**src/rtl/rob_commit.sv**
```systemverilog
// Reorder buffer consumer end: entries are allocated at the tail, marked done by the retire stage,
// and committed in program order from the head, one per cycle.
module rob_commit #(
  parameter int ROB_DEPTH       = 16,
  parameter int ROB_ADDR_WIDTH  = $clog2(ROB_DEPTH),
  parameter int DATA_WIDTH      = 32,
  parameter int PHY_ADDR_WIDTH  = 6,
  parameter int ARCH_ADDR_WIDTH = 5
) (
  input  logic                       clk,
  input  logic                       rst,
  input  logic                       flush,
  input  logic                       alloc_en,
  input  logic                       alloc_has_dest,
  input  logic [ARCH_ADDR_WIDTH-1:0] alloc_arch_dest,
  input  logic [PHY_ADDR_WIDTH-1:0]  alloc_phy_dest,
  input  logic [PHY_ADDR_WIDTH-1:0]  alloc_old_phy_dest,
  output logic [ROB_ADDR_WIDTH-1:0]  rob_tail_ptr,
  output logic                       rob_full,
  output logic                       rob_empty,
  input  logic                       cmpl_en,
  input  logic [ROB_ADDR_WIDTH-1:0]  cmpl_rob_addr,
  input  logic [DATA_WIDTH-1:0]      cmpl_value,
  input  logic                       commit_stall,
  output logic                       commit_en,
  output logic                       commit_has_dest,
  output logic [ARCH_ADDR_WIDTH-1:0] commit_arch_addr,
  output logic [PHY_ADDR_WIDTH-1:0]  commit_phy_addr,
  output logic [DATA_WIDTH-1:0]      commit_value,
  output logic                       free_en,
  output logic [PHY_ADDR_WIDTH-1:0]  free_phy_addr
);

  localparam logic [ROB_ADDR_WIDTH:0] FULL_COUNT = (ROB_ADDR_WIDTH+1)'(ROB_DEPTH);

  logic [ROB_DEPTH-1:0]       valid_q;
  logic [ROB_DEPTH-1:0]       done_q;
  logic                       has_dest_q [ROB_DEPTH];
  logic [ARCH_ADDR_WIDTH-1:0] arch_dest_q [ROB_DEPTH];
  logic [PHY_ADDR_WIDTH-1:0]  phy_dest_q [ROB_DEPTH];
  logic [PHY_ADDR_WIDTH-1:0]  old_phy_dest_q [ROB_DEPTH];
  logic [DATA_WIDTH-1:0]      value_q [ROB_DEPTH];

  logic [ROB_ADDR_WIDTH-1:0]  head_q;
  logic [ROB_ADDR_WIDTH-1:0]  tail_q;
  logic [ROB_ADDR_WIDTH:0]    count_q;

  logic alloc_ok;
  logic cmpl_ok;
  logic commit_ok;

  assign rob_full     = (count_q == FULL_COUNT);
  assign rob_empty    = (count_q == '0);
  assign rob_tail_ptr = tail_q;

  assign alloc_ok  = alloc_en & ~rob_full & ~flush;
  assign cmpl_ok   = cmpl_en & valid_q[cmpl_rob_addr] & ~flush;
  assign commit_ok = valid_q[head_q] & done_q[head_q] & ~commit_stall & ~flush;

  // Payload storage carries no reset; valid/done decide whether it means anything.
  always_ff @(posedge clk) begin
    if (alloc_ok) begin
      has_dest_q[tail_q]     <= alloc_has_dest;
      arch_dest_q[tail_q]    <= alloc_arch_dest;
      phy_dest_q[tail_q]     <= alloc_phy_dest;
      old_phy_dest_q[tail_q] <= alloc_old_phy_dest;
    end
    if (cmpl_ok) begin
      value_q[cmpl_rob_addr] <= cmpl_value;
    end
  end

  // Commit reads done from before the edge, so a completion needs one more edge to retire.
  // The commit clear is written last so it wins over a same-edge re-completion of the head.
  always_ff @(posedge clk or negedge rst) begin
    if (!rst) begin
      valid_q          <= '0;
      done_q           <= '0;
      head_q           <= '0;
      tail_q           <= '0;
      count_q          <= '0;
      commit_en        <= 1'b0;
      commit_has_dest  <= 1'b0;
      commit_arch_addr <= '0;
      commit_phy_addr  <= '0;
      commit_value     <= '0;
      free_en          <= 1'b0;
      free_phy_addr    <= '0;
    end else if (flush) begin
      valid_q   <= '0;
      done_q    <= '0;
      head_q    <= '0;
      tail_q    <= '0;
      count_q   <= '0;
      commit_en <= 1'b0;
      free_en   <= 1'b0;
    end else begin
      if (cmpl_ok) begin
        done_q[cmpl_rob_addr] <= 1'b1;
      end
      if (alloc_ok) begin
        valid_q[tail_q] <= 1'b1;
        done_q[tail_q]  <= 1'b0;
        tail_q          <= tail_q + ROB_ADDR_WIDTH'(1);
      end
      if (commit_ok) begin
        valid_q[head_q]  <= 1'b0;
        done_q[head_q]   <= 1'b0;
        head_q           <= head_q + ROB_ADDR_WIDTH'(1);
        commit_has_dest  <= has_dest_q[head_q];
        commit_arch_addr <= arch_dest_q[head_q];
        commit_phy_addr  <= phy_dest_q[head_q];
        commit_value     <= value_q[head_q];
        free_phy_addr    <= old_phy_dest_q[head_q];
      end
      commit_en <= commit_ok;
      free_en   <= commit_ok & has_dest_q[head_q];
      case ({alloc_ok, commit_ok})
        2'b10:   count_q <= count_q + (ROB_ADDR_WIDTH+1)'(1);
        2'b01:   count_q <= count_q - (ROB_ADDR_WIDTH+1)'(1);
        default: count_q <= count_q;
      endcase
    end
  end

endmodule

```
**config.mk**
```make
export PLATFORM = ihp-sg13g2
export DESIGN_NAME = rob_commit
export DESIGN_NICKNAME = d
export VERILOG_FILES = /design/src/rtl/rob_commit.sv
export SDC_FILE = /design/constraint.sdc
export NUM_CORES = 1
export LEC_CHECK = 0
export ABC_AREA = 1
export BUFFER_PORTS_ARGS = -buffer_cell sg13g2_buf_4
export CORE_MARGIN = 22
export CORE_UTILIZATION = 58
export CTS_CLUSTER_DIAMETER = 50
export DETAILED_ROUTE_END_ITERATION = 10
export PLACE_DENSITY = 0.86
export SYNTH_ARGS = -nofsm -noshare
export SYNTH_HDL_FRONTEND = slang
export SYNTH_SLANG_ARGS = --single-unit
```
**constraint.sdc**
```tcl
create_clock -name clk -period 4.1 [get_ports clk]
set_input_delay 0 -clock clk [delete_from_list [all_inputs] [get_ports clk]]
set_output_delay 0 -clock clk [all_outputs]
set_load 0.05 [all_outputs]
```
# [Word level (Yosys, flattened, before mapping)]
# Memory sizes are Yosys's and may differ from the RTL's. A register that Yosys moved wholly into a read port is not among the register bits.
# Cells that the tools add are included.
[classes] n_addsub=4 n_lt_le_gt_ge=6 n_eq_ne=3 muxes=34 bitwise_logic=18 reduce_logical=12
[op_table] cell="2-to-1 mux 16 bit" n=10
[op_table] cell="AND 16 bit" n=3
[op_table] cell="inverter 16 bit" n=2
[op_table] cell="bitwise OR 16 bit" n=2
[op_table] cell="2-to-1 mux 4 bit" n=4
[op_table] cell="< comparator 4 x 5 -> 1 bit (second input constant)" n=3
[op_table] cell="binary-select mux 1 bit (select 4 bit)" n=3
[op_table] cell="demux 1 bit (select 4 bit)" n=3
[op_table] cell=">= comparator 4 x 1 -> 1 bit (second input constant)" n=3
[op_table] cell="2-to-1 mux 1 bit" n=12
[op_table] cell="case mux 5 bit (2 select lines)" n=1
[op_table] cell="adder 4 x 1 -> 4 bit (second input constant)" n=2
[op_table] cell="AND 1 bit" n=8
[op_table] cell="adder 5 x 1 -> 5 bit (second input constant)" n=1
[op_table] cell="equality test 5 bit (second input constant)" n=1
[op_table] cell="zero test 5 bit" n=1
[op_table] cell="2-to-1 mux 5 bit" n=1
[op_table] cell="subtractor 5 x 1 -> 5 bit (second input constant)" n=1
[op_table] cell="zero test 1 bit" n=4
[op_table] cell="nonzero test 2 bit" n=2
[op_table] cell="logical AND 1 bit" n=3
[op_table] cell="inverter 1 bit" n=3
[op_table] cell="nonzero test 3 bit" n=1
[op_table] cell="equality test 2 x 1 -> 1 bit (second input constant)" n=1
[op_table] cell="other kinds (2)" n=2
[totals] reg_bits=48 ramBits=800 in_bits=60 out_inout_bits=58 memories=5
[memory_table] memory="value_q" words=16 word_bits=32 rd=1 rd_ports_with_merged_regs=1 wr=1 line_no="42" source="logic [DATA_WIDTH-1:0] value_q [ROB_DEPTH];"
[memory_table] memory="old_phy_dest_q" words=16 word_bits=6 rd=1 rd_ports_with_merged_regs=1 wr=1 line_no="41" source="logic [PHY_ADDR_WIDTH-1:0] old_phy_dest_q [ROB_DEPTH];"
[memory_table] memory="phy_dest_q" words=16 word_bits=6 rd=1 rd_ports_with_merged_regs=1 wr=1 line_no="40" source="logic [PHY_ADDR_WIDTH-1:0] phy_dest_q [ROB_DEPTH];"
[memory_table] memory="arch_dest_q" words=16 word_bits=5 rd=1 rd_ports_with_merged_regs=1 wr=1 line_no="39" source="logic [ARCH_ADDR_WIDTH-1:0] arch_dest_q [ROB_DEPTH];"
[memory_table] memory="has_dest_q" words=16 word_bits=1 rd=1 rd_ports_with_merged_regs=0 wr=1 line_no="38" source="logic has_dest_q [ROB_DEPTH];"

# [Depth between registers and ports, before layout]
# Gate-level depths: netlist (run 1).
[depth] ltp_word=13 depth_mapped=21 ltp_nobuf=17

# [Least setup slack after synthesis (run 1)]
# OpenSTA, ideal clock, no wires.
[synth_path] path_type="register to register" from="register count_q[3]" to="register count_q[4]" arrival_time_ns=1.458 required_time_ns=3.982 setup_slack_ns=2.524 stages_incl_launch_ff=19 n_path_buf=3 synth_period_minus_slack_ns=1.576 path_cell_list="dfrbpq_1 -> nor2_2 -> nand3_1 -> nor2_2 -> inv_2 -> nand2_2 -> nor2_2 -> buf_8 -> inv_8 -> nand3_1 -> buf_4 -> and2_1 -> buf_2 -> inv_2 -> nor2b_2 -> nand2_1 -> nand2_1 -> nand2_2 -> nor2b_2"
[synth_via] elab_chain_cells=7
[synth_lines] item="start, declared" line_no="46" source="logic [ROB_ADDR_WIDTH:0] count_q;"
[synth_lines] item="start signal, assigned" line_no="119" source="2'b10: count_q <= count_q + (ROB_ADDR_WIDTH+1)'(1);"
[synth_lines] item="start signal, assigned" line_no="120" source="2'b01: count_q <= count_q - (ROB_ADDR_WIDTH+1)'(1);"
[synth_lines] item="start signal, assigned" line_no="121" source="default: count_q <= count_q;"
[synth_lines] item="equality test 5 bit *" line_no="52" source="assign rob_full = (count_q == FULL_COUNT);"
[synth_lines] item="named net rob_full" line_no="19" source="output logic rob_full,"
[synth_lines] item="inverter 1 bit *" line_no="56" source="assign alloc_ok = alloc_en & ~rob_full & ~flush;"
[synth_lines] item="AND 1 bit * (2 in series)" line_no="56"
[synth_lines] item="equality test 2 x 1 -> 1 bit or equality test 2 bit (tied branches)" line_no="118" source="case ({alloc_ok, commit_ok})"
[synth_lines] item="case mux 5 bit (2 select lines)" line_no="118"
[synth_lines] item="2-to-1 mux 5 bit" line_no="89" source="end else if (flush) begin"
# Mark *: on every way through the listed nets, which the timed path passes. The rest lies on a longest branch.
# A chain may end at the register's enable or synchronous reset.

# [Worst setup path in the final report (run 1)]
[layout_path] from="input port cmpl_rob_addr[1]" to="memory value_q[2][12]"
[layout_via] elab_chain_cells=6
[layout_lines] item="start, declared" line_no="22" source="input logic [ROB_ADDR_WIDTH-1:0] cmpl_rob_addr,"
[layout_lines] item="binary-select mux 1 bit (select 4 bit)" line_no="57" source="assign cmpl_ok = cmpl_en & valid_q[cmpl_rob_addr] & ~flush;"
[layout_lines] item="2-to-1 mux 1 bit (not written as such)" line_no="57"
[layout_lines] item="AND 1 bit (2 in series)" line_no="57"
[layout_lines] item="2-to-1 mux 1 bit" line_no="68" source="if (cmpl_ok) begin"
[layout_lines] item="2-to-1 mux 1 bit (not written as such)" line_no="69" source="value_q[cmpl_rob_addr] <= cmpl_value;"
[layout_lines] item="end, declared" line_no="42"
# Parallel ways exist; a longest one is shown, timed or not. The select of a mux whose other input is x is not followed.

==> results of run 1 <==
worst min-delay path, stage by stage:
cell	delay (ps)
buf_4	90
nor2_2	60
nand3_1	190
o21ai_1	90
sequential cells by signal, summed over array words and instances, names as in the netlist, 6 cells and up:
signal and flops:
value_q 512, has_dest_q 16, phy_dest_q 96, valid_q 16, arch_dest_q 80, done_q 16, commit_phy_addr 6, free_phy_addr 6
commit_value 32, old_phy_dest_q 96
power breakdown:
group	switching, mW	internal (mW)
logic	0.409	0.205
registers	0.116	12.3
clock network	2.95	6.55
total	3.48	19.0
routing by layer:
metal / share of wire (%) / track usage (%)
Metal5: 0.10 / 0.0109
Metal2: 50 / 34.5
Metal4: 8.7 / 1.24
Metal3: 41 / 19.4
metrics by stage:
stage | area (sq um) | utilization, % | power (mW) | hold WS [ps] | std cells
3_3_place_gp | 79000 | 64.8 | 13.0 | 167 | 5081
6_report | 88500 | 72.6 | 22.5 | 74.3 | 5361
3_5_place_dp | 79000 | 64.8 | 13.0 | 167 | 5081
2_1_floorplan | 77100 | - | 12.8 | 97.0 | 4812
4_1_cts | 88500 | 72.6 | 22.4 | 4.48 | 5361
5_1_grt | 88500 | 72.6 | 22.9 | 35.2 | 5361
cell usage in the layout, fill, tap and decap left out, types with 3 or more instances in the layout:
master         Yosys  routed
a21oi_1          227     227
a221oi_1          13      13
a22oi_1          413     413
and2_1             3       3
buf_1            205     545
buf_16             1     179
buf_2            115       4
buf_4             69     117
buf_8              7       9
dfrbpq_1         897     897
dlygate4sd3_1      0      57
inv_1            107     121
inv_2              7      24
inv_4              1       5
nand2_1          903     903
nand2_2            5       5
nand2b_1           6       6
nand3_1           33      33
nor2_1            32      32
nor2_2            18      18
nor2b_1            3       3
nor3_1             9       9
nor4_1            52      52
o21ai_1          875     875
tiehi              1     800
kinds of logic after synthesis:
group,Yosys count
xor+xnor,1
buf+inv,514
other cells,1
compound gates,1531
simple gates,1069
flops,897
path summary, 6_finish.rpt:
path | endpoint | cells past startpoint | start | slack, ps
max | value_q[2][12]$_DFFE_PP_ | 14 | cmpl_rob_addr[1] | 1420
min | value_q[0][22]$_DFFE_PP_ | 4 | cmpl_rob_addr[2] | 70
max reg2reg | commit_value[14]$_DFFE_PN0P_ | 18 | head_q[1]$_DFFE_PN0P_ | 1500
min reg2reg | value_q[11][19]$_DFFE_PP_ | 2 | value_q[11][19]$_DFFE_PP_ | 290
max in group asynchronous | valid_q[2]$_DFF_PN0_ | 6 | rst | 2860
min in group asynchronous | count_q[4]$_DFFE_PN0P_ | 2 | rst | 200
area by class of cell:
cell class	count	area, sq um
Clock inverter	35	243
Tie cell	800	5810
Inverter	117	680
Sequential cell	897	43900
Timing Repair Buffer	723	6620
Clock buffer	188	8330
Multi-Input combinational cell	2601	22900
Fill cell	4797	33300
==> results.md, run 1 <==
- The power density over cell area is 254 nW/um^2.
- The clock tree from TritonCTS is built.
- After clock tree synthesis, the clock-pin slew on the worst setup and hold paths is 20 ps.
- The die covers 156000 sq um.
- Summed over all nets, the half-perimeter wirelength after detailed placement is 113000 um.
- The core box area is 122000 sq um.
- The most used standard cell by instance count after synthesis is nand2_1.
- The combined buffer and inverter count along the critical path is 7.
- The longest clock path from root to sink contains 4 buffers.
- In this run the static leakage power is 2770 nW.
- The slowest stage cell on the critical path is nand3_1.
- The first global-routing pass estimated 249000 um of wire.
- The number of buffers added by the clock tree synthesis step is 175.
- After clock tree synthesis, the setup repair step added 0 buffers.
- The clock latency on the worst-skew pair is 410 ps.
- Setup repair after global routing left no endpoint under its margin.
- For this configuration, the core starts out at a cell density of 58.5%.
- The setup path with the least slack is of type primary input to flip-flop.
- The checks that failed: max-fanout violations.
- After synthesis, the largest family of logic cells by area is compound AO/OA/AOI/OAI gates.
- Timing analysis after detailed placement gives a worst setup slack of 1550 ps.
- The worst pin sits at a relative slew slack of 71.5%.
- The final critical path takes up 65.4% of the cycle.
- Broken down by cell family, the worst path's largest delay share belongs to buffers and inverters.
- The area growth from synthesis to layout is 24.2%.
- The startpoint class of the critical path is a primary input.
- VDD sags by at most 12800 uV.
- The number of diodes added for antenna fixing is 0.
- After the last flow step, the layout net total stands at 5375.
- Dividing the detail-routed wire length by the instance count gives 30.3 um.
- The setup clock skew after layout is 11.2 ps.
- The final setup slack of the worst path is 1420 ps.
- The run finished, with violations left.
- In the detailed route, the total length drawn on Metal4 is 14100 um.
- Sequential elements use 61.7% of the synthesized area.
- Of the post-synthesis cell area, the dominant cell type holds 61.7%.
- The first TritonRoute pass finished after 5 iterations.
- The number of synthesized register bits is 897.
- For the worst setup path, the data arrival time is 2950 ps.
- The routed design uses 66100 um of Metal3 wire.
- The total congestion overflow is 0.
- The worst path in the final design needs a cycle of 2680 ps, including I/O delays and setup.
- The vias per cell is 6.56.
- For the worst setup path, the data required time is 4370 ps.
- The fraction of final layout cells sized beyond drive strength 1 is 6.85%.
- The biggest area contributor in the post-synthesis netlist is dfrbpq_1.
- The number of max-slew violations in the final report is 0.
- The routed layout has 35200 vias.
- Ranked by instance count, the synthesized netlist is headed by nand2_1 (903), dfrbpq_1 (897), o21ai_1 (875).
- For the pin with the worst max-slew slack, the measured transition is 714 ps.
- The gate count after technology mapping is 4013.
- After the first detailed-routing iteration, the DRC count stood at 2937.
- Static timing analysis puts the maximum clock frequency at 0.373 GHz.
- In this run the number of H-tree levels came out at 5.
- The cell at the root of the clock tree is buf_16.
- The count of endpoints failing hold in the final timing report is 0.
- For this run, design rule violations remaining after detail routing come to 0.
- The cell that appears most often on the critical path is buf_1.
- The fraction of the mapped netlist area in simple logic gates is 11.4%.
- The number of instances resized during post-cts repair is 0.
- The number of global-route vias before repair was 34100.
- The number of failing setup endpoints in the final timing report is 0.
- Entering global routing, the biggest net connects 17 pins.
- The tightest min-delay check is of the primary input to flip-flop type.
- The maximum fanout along the worst path is 8.
- The number of library cell types mapped by synthesis is 31.
- In this run the horizontal extent of the chip is 395 um.
- By area the synthesized netlist is led by dfrbpq_1 (62%), o21ai_1 (11%), nand2_1 (9.2%).
- On the worst path, the slowest cell contributes a delay of 470 ps.
- The die boundary height is 395 um.
- Traced cell by cell, the critical path runs through dlygate4sd3_1 > buf_4 > nor2b_1 > a22oi_1 > a21oi_1 > nor4_1 > nor3_1 > buf_1 > buf_1 > nand3_1 > buf_1 > buf_1 > buf_1 > o21ai_1.
- The number of antenna violations at the first check in global routing is 0.
- Max-cap violations in this run came to 0.
- The dominant register cell in the synthesized netlist is dfrbpq_1.
- The number of buffers added on ports is 117.
- The cts-stage hold buffer count is 57.
- The synthesis warning total is 1.
- The critical path capture point type is a flip-flop.
- The residual antenna-violating net count after detailed routing is 0.
- Multiplexer cells account for 0% of the synthesized area.
- The number of max-fanout violations in the final report came to 1.
- Global routing consumed, over all layers together, 13.4% of the routing resources.
- Summing the areas of all xor and xnor instances in the mapped netlist gives 0.0204% of the synthesized area.
- The Metal2 layer wirelength in the final routing is 82000 um.
- The netlist area before placement is 71300 sq um.
- The fraction of the mapped netlist area in compound gates is 20.6%.
- Across the placement rows, the number of tap cells is 0.
- The routed design has 162000 um of wire.
- After synthesis, the mean cell area works out to 17.8 sq um.
- The I/O pin count is 118.
- The row count is 92.
- After routing, the total negative slack on setup checks comes to 0 ps.
- The placer's final routability congestion estimate is 0.506.
- The clock sink count is 897.
Power figures use the tool's default switching activity.
==> run 2: changes to the inputs <==
--- a/config.mk
+++ b/config.mk
@@ -8,10 +8,10 @@
 export ABC_AREA = 1
 export BUFFER_PORTS_ARGS = -buffer_cell sg13g2_buf_4
 export CORE_MARGIN = 22
-export CORE_UTILIZATION = 58
+export CORE_UTILIZATION = 55
 export CTS_CLUSTER_DIAMETER = 50
 export DETAILED_ROUTE_END_ITERATION = 10
-export PLACE_DENSITY = 0.86
+export PLACE_DENSITY = 0.85
 export SYNTH_ARGS = -nofsm -noshare
 export SYNTH_HDL_FRONTEND = slang
 export SYNTH_SLANG_ARGS = --single-unit
==> constraint.sdc (replaced) <==
create_clock -name clk -period 2.15 [get_ports clk]
set_input_delay 0 -clock clk [delete_from_list [all_inputs] [get_ports clk]]
set_output_delay 0 -clock clk [all_outputs]
set_load 0.05 [all_outputs]
==> run 2 against run 1 <==
The flow still finishes with violations (max-fanout violations). Combinational power increased by 91%. Sequential cell count did not move. Highest routed layer unchanged. Final area up 0.98%. Largest cell class unchanged.
==> results.md, run 2 (synthesis gave the netlist of run 1 again) <==
- The half-perimeter wire length of the detailed placement result is 117000 um (+3.4%).
- The slew at the pin closest to its max-slew limit is 497 ps (-218 ps).
- The residual antenna-violating net count after detailed routing is 0 (unchanged).
- The total congestion overflow came to 0 (unchanged).
- The critical path capture point type is a flip-flop.
- The vias per cell is 6.44 (-1.8%).
- The width of the die is 404 um (+2.4%).
- The flip-flop count of the largest register after layout is 512 (unchanged).
- The number of DRC violations after detailed-routing iteration 0 is 3125 (+6.4%).
- Traced cell by cell, the critical path runs through buf_1 > nand2_2 > inv_4 > buf_1 > buf_1 > buf_1 > buf_2 > a22oi_1 > a21oi_1 > nor4_1 > o21ai_1.
- The number of buffers added on ports is 117 (unchanged).
- The sum of routed wire length over all layers is 163000 um (+0.49%).
- The maximum single-stage delay on the critical path is 300 ps (-170 ps).
- The Metal2 track demand over resource in global routing is 32.7% (-1.8 points).
- The maximum number of pins on one net before global-route repair is 17 (unchanged).
- The number of setup buffers added after CTS came to 0 (unchanged).
- The number of iterations in the first detailed-routing pass is 5 (unchanged).
- The class of the tightest hold or removal check is primary input to flip-flop.
- The clock latency on the worst-skew pair came to 400 ps (about the same).
- The critical path is of the flip-flop to flip-flop type.
- The Metal3 usage was 18.9% (-0.53 points).
- The clock sink count is 897 (unchanged).
- The most common cell after layout, fill and taps aside is nand2_1.
- The startpoint class of the critical path is a flip-flop.
- The total of fill cells in the finished design was 5443 (+13%).
- The H-tree depth is 5 (unchanged).
- The post-route setup TNS is 0 ps (unchanged).
- The initial cell density of the core is 55.2% (-3.3 points).
- The Metal4 routing resource usage after global routing is 0.756% (-0.48 points).
- The number of max-slew violations in the final report is 0 (unchanged).
- The placer's final routability congestion estimate came to 0.507 (+0.24%).
- In the final layout, the registers with the most flip-flops are value_q (512), old_phy_dest_q (96), phy_dest_q (96).
- The setup clock skew after layout came to 12.0 ps (+0.758 ps).
- The maximum fanout along the worst path is 8 (unchanged).
- Setup repair after global routing left no endpoint under its margin.
- The final hold slack came to 58.6 ps (-15.7 ps).
- The clock tree buffer depth was 4 (unchanged).
- The row count is 95 (+3.3%).
- The number of diodes added for antenna fixing is 0 (unchanged).
- The peak clock frequency supported by timing is 0.494 GHz.
- The cell that appears most often on the critical path is buf_1.
- The cell at the root of the clock tree is buf_16.
- The power density over cell area was 479 nW/um^2 (+88%).
- The clock period minus final worst setup slack is 2020 ps.
- The number of failing setup endpoints in the final timing report was 0 (unchanged).
- The total of max-cap violations is 0 (unchanged).
- The clock-pin slew reported for the worst setup and hold paths after clock tree synthesis is 20 ps (about the same).
- The checks that failed: max-fanout violations.
- The number of max-fanout violations in the final report is 1 (unchanged).
- The run finished, with violations left.
- The remaining design rule violation count is 0 (unchanged).
- The count of endpoints failing hold in the final timing report is 0 (unchanged).
- The total routing usage reported by global routing was 12.7% (-0.64 points).
- On the critical path, the stage with the largest delay is an instance of dfrbpq_1.
- The I/O pin count is 118 (unchanged).
- The post-route fraction of the period consumed by the critical path is 94.1%.
- The total vias in the final route was 35100 (-0.26%).
- TritonCTS built the clock tree.
- The die boundary height was 404 um (+2.4%).
- The register-to-register path setup slack is 130 ps (-1370 ps).
- The number of buffers added by the clock tree synthesis step is 175 (unchanged).
- value_q holds more flip-flops than any other register.
- The number of nets at the end of the flow is 5457 (+1.5%).
- The number of global-route vias before repair came to 33800 (-0.74%).
- The layer flagged by global routing as most heavily used is Metal2.
- The total number of tap cells is 0 (unchanged).
- From synthesis to final layout, the design area changed by 25.4%.
- The arrival time of data at the critical path endpoint is 2290 ps (-660 ps).
- The max-slew headroom at the worst pin came to 80.2% (+8.7 points).
- The worst voltage drop across the vdd grid was 14500 uV (+14%).
- Leaving out fill and tap cells, the most frequent cells in the layout are nand2_1 (903), dfrbpq_1 (897), o21ai_1 (875).
- The total leakage power is 3160 nW (+14%).
- The number of antenna violations at the first check in global routing is 0 (unchanged).
- The fraction of final layout cells sized beyond drive strength 1 is 7.99% (+1.1 points).
- The total power is 42.8 mW (+90%).
- The floorplan die area came to 163000 sq um (+4.8%).
- The wire length of the first global-routing pass was 249000 um (+0.17%).
- The average wire per cell in the routed design is 30.0 um (-1.1%).
- The core box area is 129000 sq um (+5.9%).
- The data required time at the worst endpoint is 2410 ps (-1960 ps).
[run 2: cell types whose count changed in the layout (fill, tap and decap cells not counted), sizes merged]
| cell | delta |
|---|---|
| dlygate4sd3 | +1 |
| buf | +77 |
| inv | +7 |
[run 2: metrics by stage]
stage / util (%) / std cells / cell area, sq um / setup WS (ps)
after floorplan: - / 4812 / 77100 / 574
after global placement: 61.8 / 5161 / 79800 / 113
after detailed placement: 61.9 / 5162 / 79900 / 13.3
after CTS: 69.2 / 5446 / 89300 / 48.5
after global routing: 69.2 / 5446 / 89400 / 0.188
final: 69.2 / 5446 / 89400 / 126
[run 2: path summary, 6_finish.rpt]
path                                      startpoint                          end  depth (start not counted)
hold reg to reg            value_q[12][22]$_DFFE_PP_    value_q[12][22]$_DFFE_PP_                          2
setup / recovery               head_q[0]$_DFFE_PN0P_  commit_value[7]$_DFFE_PN0P_                         11
max in group asynchronous                        rst  commit_value[7]$_DFFE_PN0P_                          4
hold / removal                     alloc_phy_dest[2]  phy_dest_q[12][2]$_DFFE_PP_                          4
min in group asynchronous                        rst       count_q[1]$_DFFE_PN0P_                          2
setup reg to reg               head_q[0]$_DFFE_PN0P_  commit_value[7]$_DFFE_PN0P_                         11
[run 2: power breakdown]
part	internal, mW	switching (mW)	total [mW]
registers	23.4	0.217	23.6
logic	0.398	0.772	1.17
clock network	12.4	5.63	18.0
[run 2: what timing repair did]
action / in CTS / in global routing
gates resized for setup: 1 / 13
endpoints found under the hold margin: 282 / 0
endpoints found under the setup margin: 1 / 359
hold buffers: 58 / 0
gates cloned: 0 / 0
pin swaps: 0 / 1
[run 2: critical path: cells and delay by family, from the launching register on]
kind,cells,cell delay [ps]
and+or+nand+nor,2,230
AOI/OAI and AO/OA,3,330
DFF,1,300
buffers and inverters,6,1020
[run 2: final cells by class]
class / count / area [sq um] / share of cell area [%]
tie cells: 800 / 5810 / 6.50
clock buffers: 184 / 8260 / 9.24
clock inverters: 42 / 285 / 0.319
multi-input cells: 2601 / 22900 / 25.6
flip-flops and latches: 897 / 43900 / 49.2
repair buffers: 805 / 7500 / 8.39
inverters: 117 / 680 / 0.761
[run 2: routing by layer]
metal / wire, um / share of wire (%)
Metal2: 81500 / 50
Metal3: 67700 / 42
Metal4: 13700 / 8.4
Metal5: 313 / 0.19
